<file path="src/rtl/reset_release_sequencer.sv">
// Synchronizes the release of an incoming asynchronous reset, then releases a bank of
// per-subsystem resets one at a time, with a fixed spacing between releases.
module reset_release_sequencer #(
    parameter int NUMBER_OF_STAGES = 4,
    parameter int STAGE_DELAY_LOG2 = 4,
    parameter int SYNC_STAGES      = 2
) (
    input  logic                        clock,
    input  logic                        reset,
    input  logic                        hold,
    output logic [NUMBER_OF_STAGES-1:0] stage_reset,
    output logic                        ready,
    output logic [7:0]                  hold_count
);

    // state     | meaning
    // WAIT_SYNC | waiting for the deassertion synchronizer to clear; hold ignored
    // RELEASE   | spacing timer running, stages released in index order
    // RUN       | all stages released, outputs steady
    // HELD      | hold asserted, all stages back in reset
    typedef enum logic [1:0] {
        WAIT_SYNC = 2'd0,
        RELEASE   = 2'd1,
        RUN       = 2'd2,
        HELD      = 2'd3
    } state_t;

    localparam int INDEX_WIDTH = (NUMBER_OF_STAGES > 1) ? $clog2(NUMBER_OF_STAGES) : 1;
    localparam logic [STAGE_DELAY_LOG2-1:0] COUNT_LAST = '1;
    localparam logic [INDEX_WIDTH-1:0]      INDEX_LAST = INDEX_WIDTH'(NUMBER_OF_STAGES - 1);

    state_t                        state;
    state_t                        state_next;
    logic [SYNC_STAGES-1:0]        sync_chain;
    logic                          sync_reset;
    logic [STAGE_DELAY_LOG2-1:0]   counter;
    logic [STAGE_DELAY_LOG2-1:0]   counter_next;
    logic [INDEX_WIDTH-1:0]        index;
    logic [INDEX_WIDTH-1:0]        index_next;
    logic [NUMBER_OF_STAGES-1:0]   stage_reset_next;
    logic                          ready_next;
    logic                          hold_prev;
    logic                          release_due;
    logic                          enter_held;

    assign sync_reset  = sync_chain[SYNC_STAGES-1];
    assign release_due = (counter == COUNT_LAST);
    assign enter_held  = hold && ((state == RELEASE) || (state == RUN));

    always_ff @(posedge clock or posedge reset) begin
        if (reset) begin
            state <= WAIT_SYNC;
        end else begin
            state <= state_next;
        end
    end

    // WAIT_SYNC leaves on the same edge that sync_reset falls, so the first
    // release lands a full spacing period after the synchronizer clears.
    always_comb begin
        state_next = state;
        case (state)
            WAIT_SYNC: begin
                if (!sync_reset || !sync_chain[SYNC_STAGES-2]) begin
                    state_next = RELEASE;
                end
            end
            RELEASE: begin
                if (hold) begin
                    state_next = HELD;
                end else if (release_due && (index == INDEX_LAST)) begin
                    state_next = RUN;
                end
            end
            RUN: begin
                if (hold) begin
                    state_next = HELD;
                end
            end
            HELD: begin
                if (!hold) begin
                    state_next = RELEASE;
                end
            end
            default: state_next = WAIT_SYNC;
        endcase
    end

    always_comb begin
        stage_reset_next = stage_reset;
        ready_next       = ready;
        counter_next     = counter;
        index_next       = index;
        case (state)
            WAIT_SYNC: begin
                counter_next = '0;
                index_next   = '0;
            end
            RELEASE: begin
                if (release_due) begin
                    stage_reset_next = stage_reset & ~(NUMBER_OF_STAGES'(1) << index);
                    counter_next     = '0;
                    index_next       = index + INDEX_WIDTH'(1);
                    if (index == INDEX_LAST) begin
                        ready_next = 1'b1;
                    end
                end else begin
                    counter_next = counter + STAGE_DELAY_LOG2'(1);
                end
            end
            RUN: begin
                counter_next = '0;
            end
            HELD: begin
                stage_reset_next = '1;
                ready_next       = 1'b0;
                counter_next     = '0;
                index_next       = '0;
            end
            default: begin
                stage_reset_next = '1;
                ready_next       = 1'b0;
                counter_next     = '0;
                index_next       = '0;
            end
        endcase
        // A hold overrides any release scheduled for the same edge.
        if (enter_held) begin
            stage_reset_next = '1;
            ready_next       = 1'b0;
            counter_next     = '0;
            index_next       = '0;
        end
    end

    always_ff @(posedge clock or posedge reset) begin
        if (reset) begin
            sync_chain  <= '1;
            stage_reset <= '1;
            ready       <= 1'b0;
            counter     <= '0;
            index       <= '0;
            hold_prev   <= 1'b0;
            hold_count  <= 8'd0;
        end else begin
            sync_chain  <= {sync_chain[SYNC_STAGES-2:0], 1'b0};
            stage_reset <= stage_reset_next;
            ready       <= ready_next;
            counter     <= counter_next;
            index       <= index_next;
            hold_prev   <= hold;
            if (hold && !hold_prev && (state != WAIT_SYNC) && (hold_count != 8'hFF)) begin
                hold_count <= hold_count + 8'd1;
            end
        end
    end

endmodule

</file>
<file path="config.mk">
export PLATFORM = asap7
export DESIGN_NAME = reset_release_sequencer
export DESIGN_NICKNAME = d
export VERILOG_FILES = /design/src/rtl/reset_release_sequencer.sv
export SDC_FILE = /design/constraint.sdc
export NUM_CORES = 1
export LEC_CHECK = 0
export BUFFER_PORTS_ARGS = -buffer_cell BUFx2_ASAP7_75t_R
export CAP_MARGIN = 30
export CORE_ASPECT_RATIO = 1.75
export CORE_MARGIN = 1
export CORE_UTILIZATION = 27
export CORNER = TC
export CTS_CLUSTER_DIAMETER = 50
export DETAILED_ROUTE_END_ITERATION = 8
export GPL_ROUTABILITY_DRIVEN = 1
export HOLD_SLACK_MARGIN = 6.0
export PLACE_DENSITY = 0.51
export SKIP_LAST_GASP = 1
export SLEW_MARGIN = 15
export SYNTH_ARGS = -nofsm -noshare
export SYNTH_HDL_FRONTEND = slang
export SYNTH_SLANG_ARGS = --single-unit
</file>
<file path="constraint.sdc">
# times in ps, capacitances in fF
create_clock -name clock -period 310 [get_ports clock]
set_input_delay 62 -clock clock [delete_from_list [all_inputs] [get_ports clock]]
set_output_delay 62 -clock clock [all_outputs]
set_load 5 [all_outputs]
</file>
Word level (Yosys, flattened, before mapping) --
Cells that the tools add are included. W data, S select, Z words.
Word-level totals: bits of input ports 3, register bits 24, word-level logic and storage cells 65, output and inout port bits 13
Cells by class: equality and inequality tests 12, add/subtract/negate cells 3, bitwise operators 2, shift-type cells 1, reduce and logical (&&, ||, !) cells 20, muxes and demuxes 19
Operator list (number):
- $mux W4 | 4
- $pmux W4 S2 | 2
- $mux W2 | 7
- $add A8 B1 Y8 const B | 1
- $ne A8 B8 Y1 const B | 1
- $pmux W2 S4 | 1
- $eq A2 B2 Y1 const B | 3
- $ne A2 B2 Y1 const B | 3
- $ne A3 B2 Y1 const B | 2
- $reduce_bool A3 Y1 | 2
- $logic_and A1 B1 Y1 | 5
- $add A4 B1 Y4 const B | 1
- $and A4 B4 Y4 | 1
- $eq A4 B4 Y1 const B | 1
- $not A4 Y4 | 1
- $pmux W2 S2 | 1
- $reduce_and A2 Y1 | 2
- $reduce_and A4 Y1 | 1
- $shl A1 B2 Y4 const A | 1
- $logic_not A1 Y1 | 3
- $mux W1 | 3
- $ne A3 B3 Y1 const B | 1
- $reduce_and A3 Y1 | 1
- $reduce_or A3 Y1 | 1
- other kinds (7) | 8

Longest topological paths before layout --
Gate-level depths: netlist of the first run.
word-level depth 6, depth in mapped cells 5, depth with buffers taken out 4

Worst setup path after synthesis of the first run --
OpenSTA, ideal clock, no wires.
kind register to register, from reg counter[0], to reg ready, arrival 224.8 ps, required time 283.1 ps, setup slack 58.2 ps, cell stages (with the launch flop) 5, period minus slack after synthesis 251.8 ps, path buffers 0, library setup time 26.9 ps, cells stage by stage DFFASRHQNx1 > OR4x2 > OR3x1 > OR4x1 > OAI21x1
On the way: word-level cells in the longest chain between the ends 3
RTL lines:
- start: declaration | RTL line 36 | logic [STAGE_DELAY_LOG2-1:0] counter;
- start signal: assignment | RTL line 149 | counter <= counter_next;
- $eq A4 B4 Y1 | RTL line 47 | assign release_due = (counter == COUNT_LAST);
- $ne A3 B3 Y1 (no line)
- $reduce_and A3 Y1 (no line)
- end signal: assignment | RTL line 148 | ready <= ready_next;
- end: declaration | RTL line 12 | output logic ready,
No other way between the ends. A chain may end at the register's enable or synchronous reset.

Worst setup path after layout of the first run --
Ends and elaborated chain as after synthesis.

==> results of run 1 <==
==> synth_stat cells <==
cell type,count
AOI21x1,2
AND4x1,1
NOR2x1,3
NOR3x1,1
OR3x1,6
DFFASRHQNx1,24
AND3x2,1
OR4x2,1
TIELOx1,1
AND2x2,3
OR5x1,2
OA21x2,5
OAI21x1,5
BUFx3,1
TIEHIx1,1
OR4x1,8
AND3x1,3
INVx1,20
NAND2x1,3
AO21x1,4
AO33x2,1
XOR2x2,1
XNOR2x2,5
OR2x2,5
==> state kept, by name, summed over array words and instances, names as in the netlist <==
register / cells
hold_count: 8
state: 2
sync_chain: 2
stage_reset: 4
counter: 4
index: 2
ready: 1
hold_prev: 1
==> path summary, 6_finish.rpt <==
kind / from / end / slack, ps
max: counter[0]$_DFF_PP0_ / ready$_DFFE_PP0P_ / 48
min: hold / hold_prev$_DFF_PP0_ / 18
max reg2reg: counter[0]$_DFF_PP0_ / ready$_DFFE_PP0P_ / 48
min reg2reg: sync_chain[0]$_DFF_PP1_ / sync_chain[1]$_DFF_PP1_ / 49
max in group asynchronous: reset / hold_count[7]$_DFFE_PP0P_ / 190
min in group asynchronous: reset / index[0]$_DFFE_PP0P_ / 38
==> cell type report <==
class | instances | area [µm²]
flip-flops and latches | 24 | 9.10
fillers | 312 | 37.2
multi-input cells | 60 | 6.33
clock buffers | 3 | 0.219
well taps | 74 | 2.16
tie cells | 25 | 1.09
repair buffers | 17 | 1.27
inverters | 20 | 0.875
==> power breakdown <==
part	leakage, nW	internal (mW)	switching [mW]	total (mW)
clock network	0.205	0.0102	0.0256	0.0358
logic	8.79	0.0370	0.0504	0.0874
registers	4.24	0.0934	0.0172	0.111
==> layer usage <==
layer	GRT usage [%]	up-vias	share of wire (%)
M1	-	414	-
M6	0	0	0
M3	7.93	46	53
M5	1.97	0	5.0
M7	0	-	0
M2	8.19	592	37
M4	0.972	15	5.0
==> cell families after synthesis <==
| group | count (synthesis) | share of synthesized area, % |
|---|---|---|
| buffers and inverters | 21 | 5.84 |
| AOI/OAI and AO/OA | 17 | 11.1 |
| and+or+nand+nor | 37 | 21.5 |
| other | 2 | 0.531 |
| DFF | 24 | 55.2 |
| xor gates and xnor gates | 6 | 5.84 |
==> results.yml, run 1 <==
setup_path:
  worstPathCellList: "OR4x2 > OR3x1 > OR4x1 > OAI21x1"
  required_ps: 343
  critical_path.top_delay_family: "simple AND/OR/NAND/NOR gates"
  cp.buffers_inverters: 0
  arrival_ps: 295
  critPathLaunchType: "flop"
  critPathMaxFanout: 7
  path_depth: 4
  rr_worst_depth: 4
  worstSetupPathType: "flop to flop"
  cp_slowest_cell: "DFFASRHQNx1"
  slowest_delay_ps: 83
  end_kind: "flop"
synth:
  synth_top_area_share_pct: 55.2
  synthesis.area_um2: 16.5
  synthCells: 107
  synthTopCellsByArea: "DFFASRHQNx1, INVx1, OR4x1"
  yosysWarningCount: 1
  yosysSeqAreaShare_pct: 55.2
  ys_ff_latch: 24
  synth_area_per_cell_um2: 0.154
  synth_cell_type_count: 24
  synth_top_area_cell: "DFFASRHQNx1"
layout:
  stdcell_area_um2: 21.0
  drive_gt1_share_pct: 28.2
  final_cell_mix: "DFFASRHQNx1, TIEHIx1, INVx1"
  syn_to_final_growth_pct: 27.7
  nNetsFinal: 154
  antenna_cells: 0
  utilization_pct: 36.1
  fin_cells: 223
sta:
  tightest_slew_ps: 136
  setup_ws_ps: 47.9
  hold_viol: 0
  finalCritPeriodShare_pct: 84.6
  min_period_ps: 262
  hold_slack_ps: 17.7
  slew-limit-headroom_pct: 57.6
  fmax_ghz: 3.82
  rsz0062_at_grt: "false"
  fin_setup_tns_ps: 0
  maxSlewViolCount: 0
  setup_viol: 0
  finalClockSkew_ps: 4.54
route:
  dr_wl_m3_um: 148
  ant_nets: 0
  wl_m4_um: 14
  wirelength_um: 279
  drcViolationCount: 0
  firstDrtPassIters: 2
  drt_iter0_drc: 44
  drt-m2-wl_um: 102
  wl_per_cell_um: 1.25
  num_vias: 1067
  vias_per_cell: 4.78
job:
  cap_violations: 0
die:
  die_h_um: 12.3
  io_pins: 16
  rows: 37
  initial_core_util_pct: 28.3
  die_area_um2: 97.5
  coreArea_um2: 58.3
  die_w_um: 7.90
clock_network:
  cts_made_buffers: 3
  postCtsHoldBufs: 0
  path_clk_slew_ps: 38
  ctsResizeCount: 0
  cts.sinks: 24
  clkLatencyLatePin_ps: 48
  root_buffer: "BUFx2"
  max-clock-path-buffers: 2
  cts_htree_levels: 1
  cts_tree: "done"
  postCtsSetupBuffers: 0
outcome:
  status: "finished clean"
global_routing:
  grt_pass1_wl_um: 480
  grt_use_total_pct: 3.90
  grt_max_degree: 15
  grt-ovfl-total: 0
  grt_pass1_vias: 1031
place:
  post-place-ws_ps: 46.7
  dpl.cell_count: 220
  post-dp-hpwl_um: 219
  numPortBuffers: 15
  place_area_um2: 20.8
  gp_congestion: 0.492
pwr:
  p_leak_nw: 13.2
  p_per_area_mw_per_mm2: 11100
  ir_worst_vdd_mv: 5.63
  total_power_mw: 0.234
min_path:
  min_path_type: "primary input to flop"
  min_path_cells: 1
(Power assumes the default switching activity.)
==> inputs of run 2 (changes only) <==
- clock period: 310 -> 260 ps (I/O delays scaled with it)
==> results.yml, run 2 (synthesis results as in run 1) <==
route:
  dr_wl_m3_um: 176
  wirelength_um: 304
  num_vias: 1141
  drcViolationCount: 0
  drt-m2-wl_um: 102
  firstDrtPassIters: 2
  vias_per_cell: 4.86
  ant_nets: 0
  drt_iter0_drc: 14
  wl_per_cell_um: 1.29
  wl_m4_um: 14
setup_path:
  path_depth: 3
  cp-startpoint: "hold_count[0]$_DFFE_PP0P_"
  rrSetupSlack_ps: 22
  cp.buffers_inverters: 3
  critical_path.top_delay_family: "buffers and inverters"
  critPathMaxFanout: 5
  worstPathCellList: "BUFx3 > INVx1 > BUFx2"
  critPathLaunchType: "flop"
  critPathCapture: "hold_count[0]"
  rr_worst_depth: 5
  worstSetupPathType: "flop to primary output"
  required_ps: 208
  r2r-end: "state[1]$_DFFE_PP0P_"
  cp_slowest_cell: "DFFASRHQNx1"
  slowest_delay_ps: 69
  end_kind: "primary output"
  arrival_ps: 189
  r2r-start: "counter[2]$_DFF_PP0_"
sta:
  slew-limit-headroom_pct: 71.7
  fin_setup_tns_ps: 0
  rsz0062_at_grt: "false"
  min_period_ps: 241
  hold_viol: 0
  fmax_ghz: 4.15
  maxSlewViolCount: 0
  setup_viol: 0
  tightest_slew_ps: 90.7
  finalCritPeriodShare_pct: 92.7
  finalClockSkew_ps: 4.48
layout:
  syn_to_final_growth_pct: 34.5
  antenna_cells: 0
  multi_input_area_um2: 6.33
  final_cell_mix: "DFFASRHQNx1, TIEHIx1, INVx1"
  reg.largest.list: "hold_count x8, counter x4, stage_reset x4"
  utilization_pct: 38.0
  nNetsFinal: 165
  register_area_um2: 9.10
  nFillCells: 316
  largest_register: "hold_count"
  drive_gt1_share_pct: 33.5
  largest_register_ffs: 8
  fin_cells: 235
clock_network:
  cts.sinks: 24
  root_buffer: "BUFx2"
  max-clock-path-buffers: 2
  postCtsSetupBuffers: 0
  cts_tree: "done"
  path_clk_slew_ps: 41
  clkLatencyLatePin_ps: 49
  cts_made_buffers: 3
  cts_htree_levels: 1
pwr:
  p_per_area_mw_per_mm2: 13900
  ir_worst_vdd_mv: 5.61
  total_power_mw: 0.308
  p_leak_nw: 15.1
die:
  io_pins: 16
  die_w_um: 7.90
  initial_core_util_pct: 28.3
  die_h_um: 12.3
  coreArea_um2: 58.3
  die_area_um2: 97.5
  rows: 37
outcome:
  status: "finished clean"
place:
  numPortBuffers: 15
  post-dp-hpwl_um: 245
  dpl.cell_count: 230
  gp_congestion: 0.501
global_routing:
  grt_pass1_wl_um: 516
  grt-ovfl-total: 0
  grt_pass1_vias: 1140
  grt_max_degree: 14
  grt_use_total_pct: 4.18
job:
  cap_violations: 0
min_path:
  min_path_type: "primary input to asynchronous set/reset pin"
[run 2: cell count changes in the layout (fill, tap and decap cells not counted), sizes merged]
cell  delta
BUF     +12
[run 2: worst register-to-register path, stage delays in order, from the launching register on]
cell and delay, ps:
DFFASRHQNx1 78, OR4x2 51, OR3x1 34, BUFx3 22, OR2x2 24, AOI21x1 12
[run 2: final cells by class]
cell class / instances / share of cell area [%]
Tap cell: 74 / 9.74
Sequential cell: 24 / 41.1
Clock buffer: 4 / 1.78
Multi-Input combinational cell: 60 / 28.6
Tie cell: 25 / 4.93
Inverter: 20 / 3.95
Timing Repair Buffer: 28 / 10.0
[run 2: power by group]
| part | leakage, nW | internal, mW | switching, mW | total, mW |
|---|---|---|---|---|
| Clock | 0.443 | 0.0249 | 0.0326 | 0.0574 |
| Sequential | 4.24 | 0.111 | 0.0115 | 0.123 |
| Combinational | 10.4 | 0.0554 | 0.0724 | 0.128 |
[run 2: worst min path at each step]
stage,start,endpoint,cells after the start
after floorplan,hold,hold_prev$_DFF_PP0_,0
after global placement,sync_chain[0]$_DFF_PP1_,sync_chain[1]$_DFF_PP1_,1
after detailed placement,sync_chain[0]$_DFF_PP1_,sync_chain[1]$_DFF_PP1_,1
after CTS,hold,hold_prev$_DFF_PP0_,2
after global routing,hold,hold_prev$_DFF_PP0_,2
final,reset,sync_chain[1]$_DFF_PP1_,2
[run 2: what timing repair did]
item / CTS / global route
setup endpoints to repair: 0 / 0
hold buffers: 1 / 0
hold endpoints to repair: 1 / 0
resized for setup: 0 / 0
[run 2: metrics by stage]
| stage | setup WS [ps] | hold WS (ps) | cell area, µm² |
|---|---|---|---|
| floorplan | 8.24 | 41.6 | 17.5 |
| global placement | 26.6 | 52.0 | 21.7 |
| detailed placement | 24.0 | 53.7 | 21.7 |
| CTS | 17.3 | 21.9 | 22.2 |
| global route | 11.4 | 21.8 | 22.2 |
| finish | 18.9 | 22.8 | 22.2 |
[run 2: layer usage]
metal / part of all wire (%) / global-route usage (%) / up-vias
M1: - / - / 437
M2: 34 / 7.70 / 645
M3: 58 / 9.64 / 47
M4: 4.6 / 0.840 / 12
M5: 3.6 / 1.93 / 0
M6: 0 / 0 / 0
M7: 0 / 0 / -
==> inputs of run 3 (changes only) <==
- CAP_MARGIN: 30 -> 20
- CELL_PAD_IN_SITES_DETAIL_PLACEMENT: not set -> 0
- CELL_PAD_IN_SITES_GLOBAL_PLACEMENT: not set -> 2
- PLACE_DENSITY: 0.51 -> not set
- PLACE_DENSITY_LB_ADDON: not set -> 0.1
==> results.yml, run 3 (synthesis results as in run 1) <==
outcome:
  status: "finished clean"
setup_path:
  end_kind: "flop"
  rrSetupSlack_ps: 16
  slowest_delay_ps: 77
  r2r-start: "counter[2]$_DFF_PP0_"
  worstSetupPathType: "flop to flop"
  critPathCapture: "ready$_DFFE_PP0P_"
  arrival_ps: 275
  cp-startpoint: "counter[2]$_DFF_PP0_"
  required_ps: 291
  worstPathCellList: "OR4x2 > OR3x1 > OR4x1 > OAI21x1"
  critPathMaxFanout: 4
  path_depth: 4
  r2r-end: "ready$_DFFE_PP0P_"
  rr_worst_depth: 4
  critical_path.top_delay_family: "simple AND/OR/NAND/NOR gates"
  critPathLaunchType: "flop"
  cp_slowest_cell: "DFFASRHQNx1"
  cp.buffers_inverters: 0
die:
  die_area_um2: 97.5
  initial_core_util_pct: 28.3
  die_w_um: 7.90
  rows: 37
  coreArea_um2: 58.3
  io_pins: 16
  die_h_um: 12.3
pwr:
  ir_worst_vdd_mv: 5.82
  pwr-share-comb_pct: 42.5
  p_sw_mw: 0.117
  p_int_mw: 0.194
  p_leak_nw: 15.0
  seq_power_share_pct: 39.0
  total_power_mw: 0.312
  p_per_area_mw_per_mm2: 14100
  pwr-share-clk_pct: 18.5
  sw_frac_of_total_pct: 37.7
clock_network:
  cts_made_buffers: 3
  cts_htree_levels: 1
  cts_tree: "done"
  max-clock-path-buffers: 2
  path_clk_slew_ps: 41
  root_buffer: "BUFx2"
  cts.sinks: 24
  clkLatencyLatePin_ps: 50
layout:
  largest_register: "hold_count"
  nNetsFinal: 165
  fin_cells: 235
  largest_register_ffs: 8
  reg.largest.list: "hold_count x8, counter x4, stage_reset x4"
  drive_gt1_share_pct: 33.5
  antenna_cells: 0
  utilization_pct: 38.0
  register_area_um2: 9.10
  nFillCells: 328
  syn_to_final_growth_pct: 34.5
  multi_input_area_um2: 6.33
  final_cell_mix: "DFFASRHQNx1, TIEHIx1, INVx1"
job:
  cap_violations: 0
min_path:
  holdCritStartpoint: "hold"
  min_path_type: "primary input to flop"
global_routing:
  grt_max_degree: 16
  grt-ovfl-total: 0
  grt_use_total_pct: 4.16
  grt_pass1_vias: 1090
  grt_pass1_wl_um: 494
sta:
  setup_viol: 0
  min_period_ps: 244
  finalCritPeriodShare_pct: 93.9
  fin_setup_tns_ps: 0
  rsz0062_at_grt: "false"
  slew-limit-headroom_pct: 53.2
  finalClockSkew_ps: 5.20
  maxSlewViolCount: 0
  tightest_slew_ps: 150
  hold_viol: 0
  fmax_ghz: 4.10
place:
  dpl.cell_count: 230
  numPortBuffers: 15
  gp_congestion: 0.517
  post-dp-hpwl_um: 252
route:
  ant_nets: 0
  num_vias: 1118
  drt_iter0_drc: 26
  firstDrtPassIters: 2
  wirelength_um: 312
  wl_per_cell_um: 1.33
  dr_wl_m3_um: 187
  drt-m2-wl_um: 99
  vias_per_cell: 4.76
  wl_m4_um: 14
  drcViolationCount: 0
-- run 3: power groups by stage --
stage / Combinational, mW / Sequential, mW / Clock (mW)
CTS: 0.134 / 0.122 / 0.0598
detailed placement: 0.133 / 0.125 / 0
floorplan: 0.0820 / 0.132 / 0
finish: 0.132 / 0.122 / 0.0576
global placement: 0.133 / 0.125 / 0
global route: 0.138 / 0.123 / 0.0622
-- run 3: worst min-delay path by stage --
stage,slack (ps),cells after the start,end
after floorplan,42,0,hold_prev$_DFF_PP0_
after global placement,52,1,sync_chain[1]$_DFF_PP1_
after detailed placement,52,1,sync_chain[1]$_DFF_PP1_
after CTS,22,2,hold_prev$_DFF_PP0_
after global routing,21,2,hold_prev$_DFF_PP0_
final,23,2,hold_prev$_DFF_PP0_
-- run 3: final cells by class --
class,instances,area share [%]
clock buffers,4,1.78
inverters,20,3.95
multi-input cells,60,28.6
flip-flops and latches,24,41.1
well taps,74,9.74
tie cells,25,4.93
repair buffers,28,10.0
-- run 3: stage by stage --
stage	setup WS, ps	hold WS (ps)	cell area (µm²)
after floorplan	8.24	41.6	17.5
after global placement	21.3	51.9	21.7
after detailed placement	19.0	51.8	21.7
after CTS	15.4	21.8	22.2
after global routing	7.46	20.7	22.2
final	15.8	23.3	22.2
-- run 3: repair_timing --
| item | CTS | global route |
|---|---|---|
| hold buffers | 1 | 0 |
| setup buffers | 0 | 0 |
| gates resized for setup | 0 | 0 |
| endpoints found under the hold margin | 1 | 0 |
-- run 3: routing by layer --
| metal | track usage [%] | part of all wire, % |
|---|---|---|
| M7 | 0 | 0 |
| M4 | 1.15 | 4.5 |
| M3 | 10.2 | 60 |
| M5 | 1.54 | 3.5 |
| M2 | 6.93 | 32 |
| M6 | 0 | 0 |
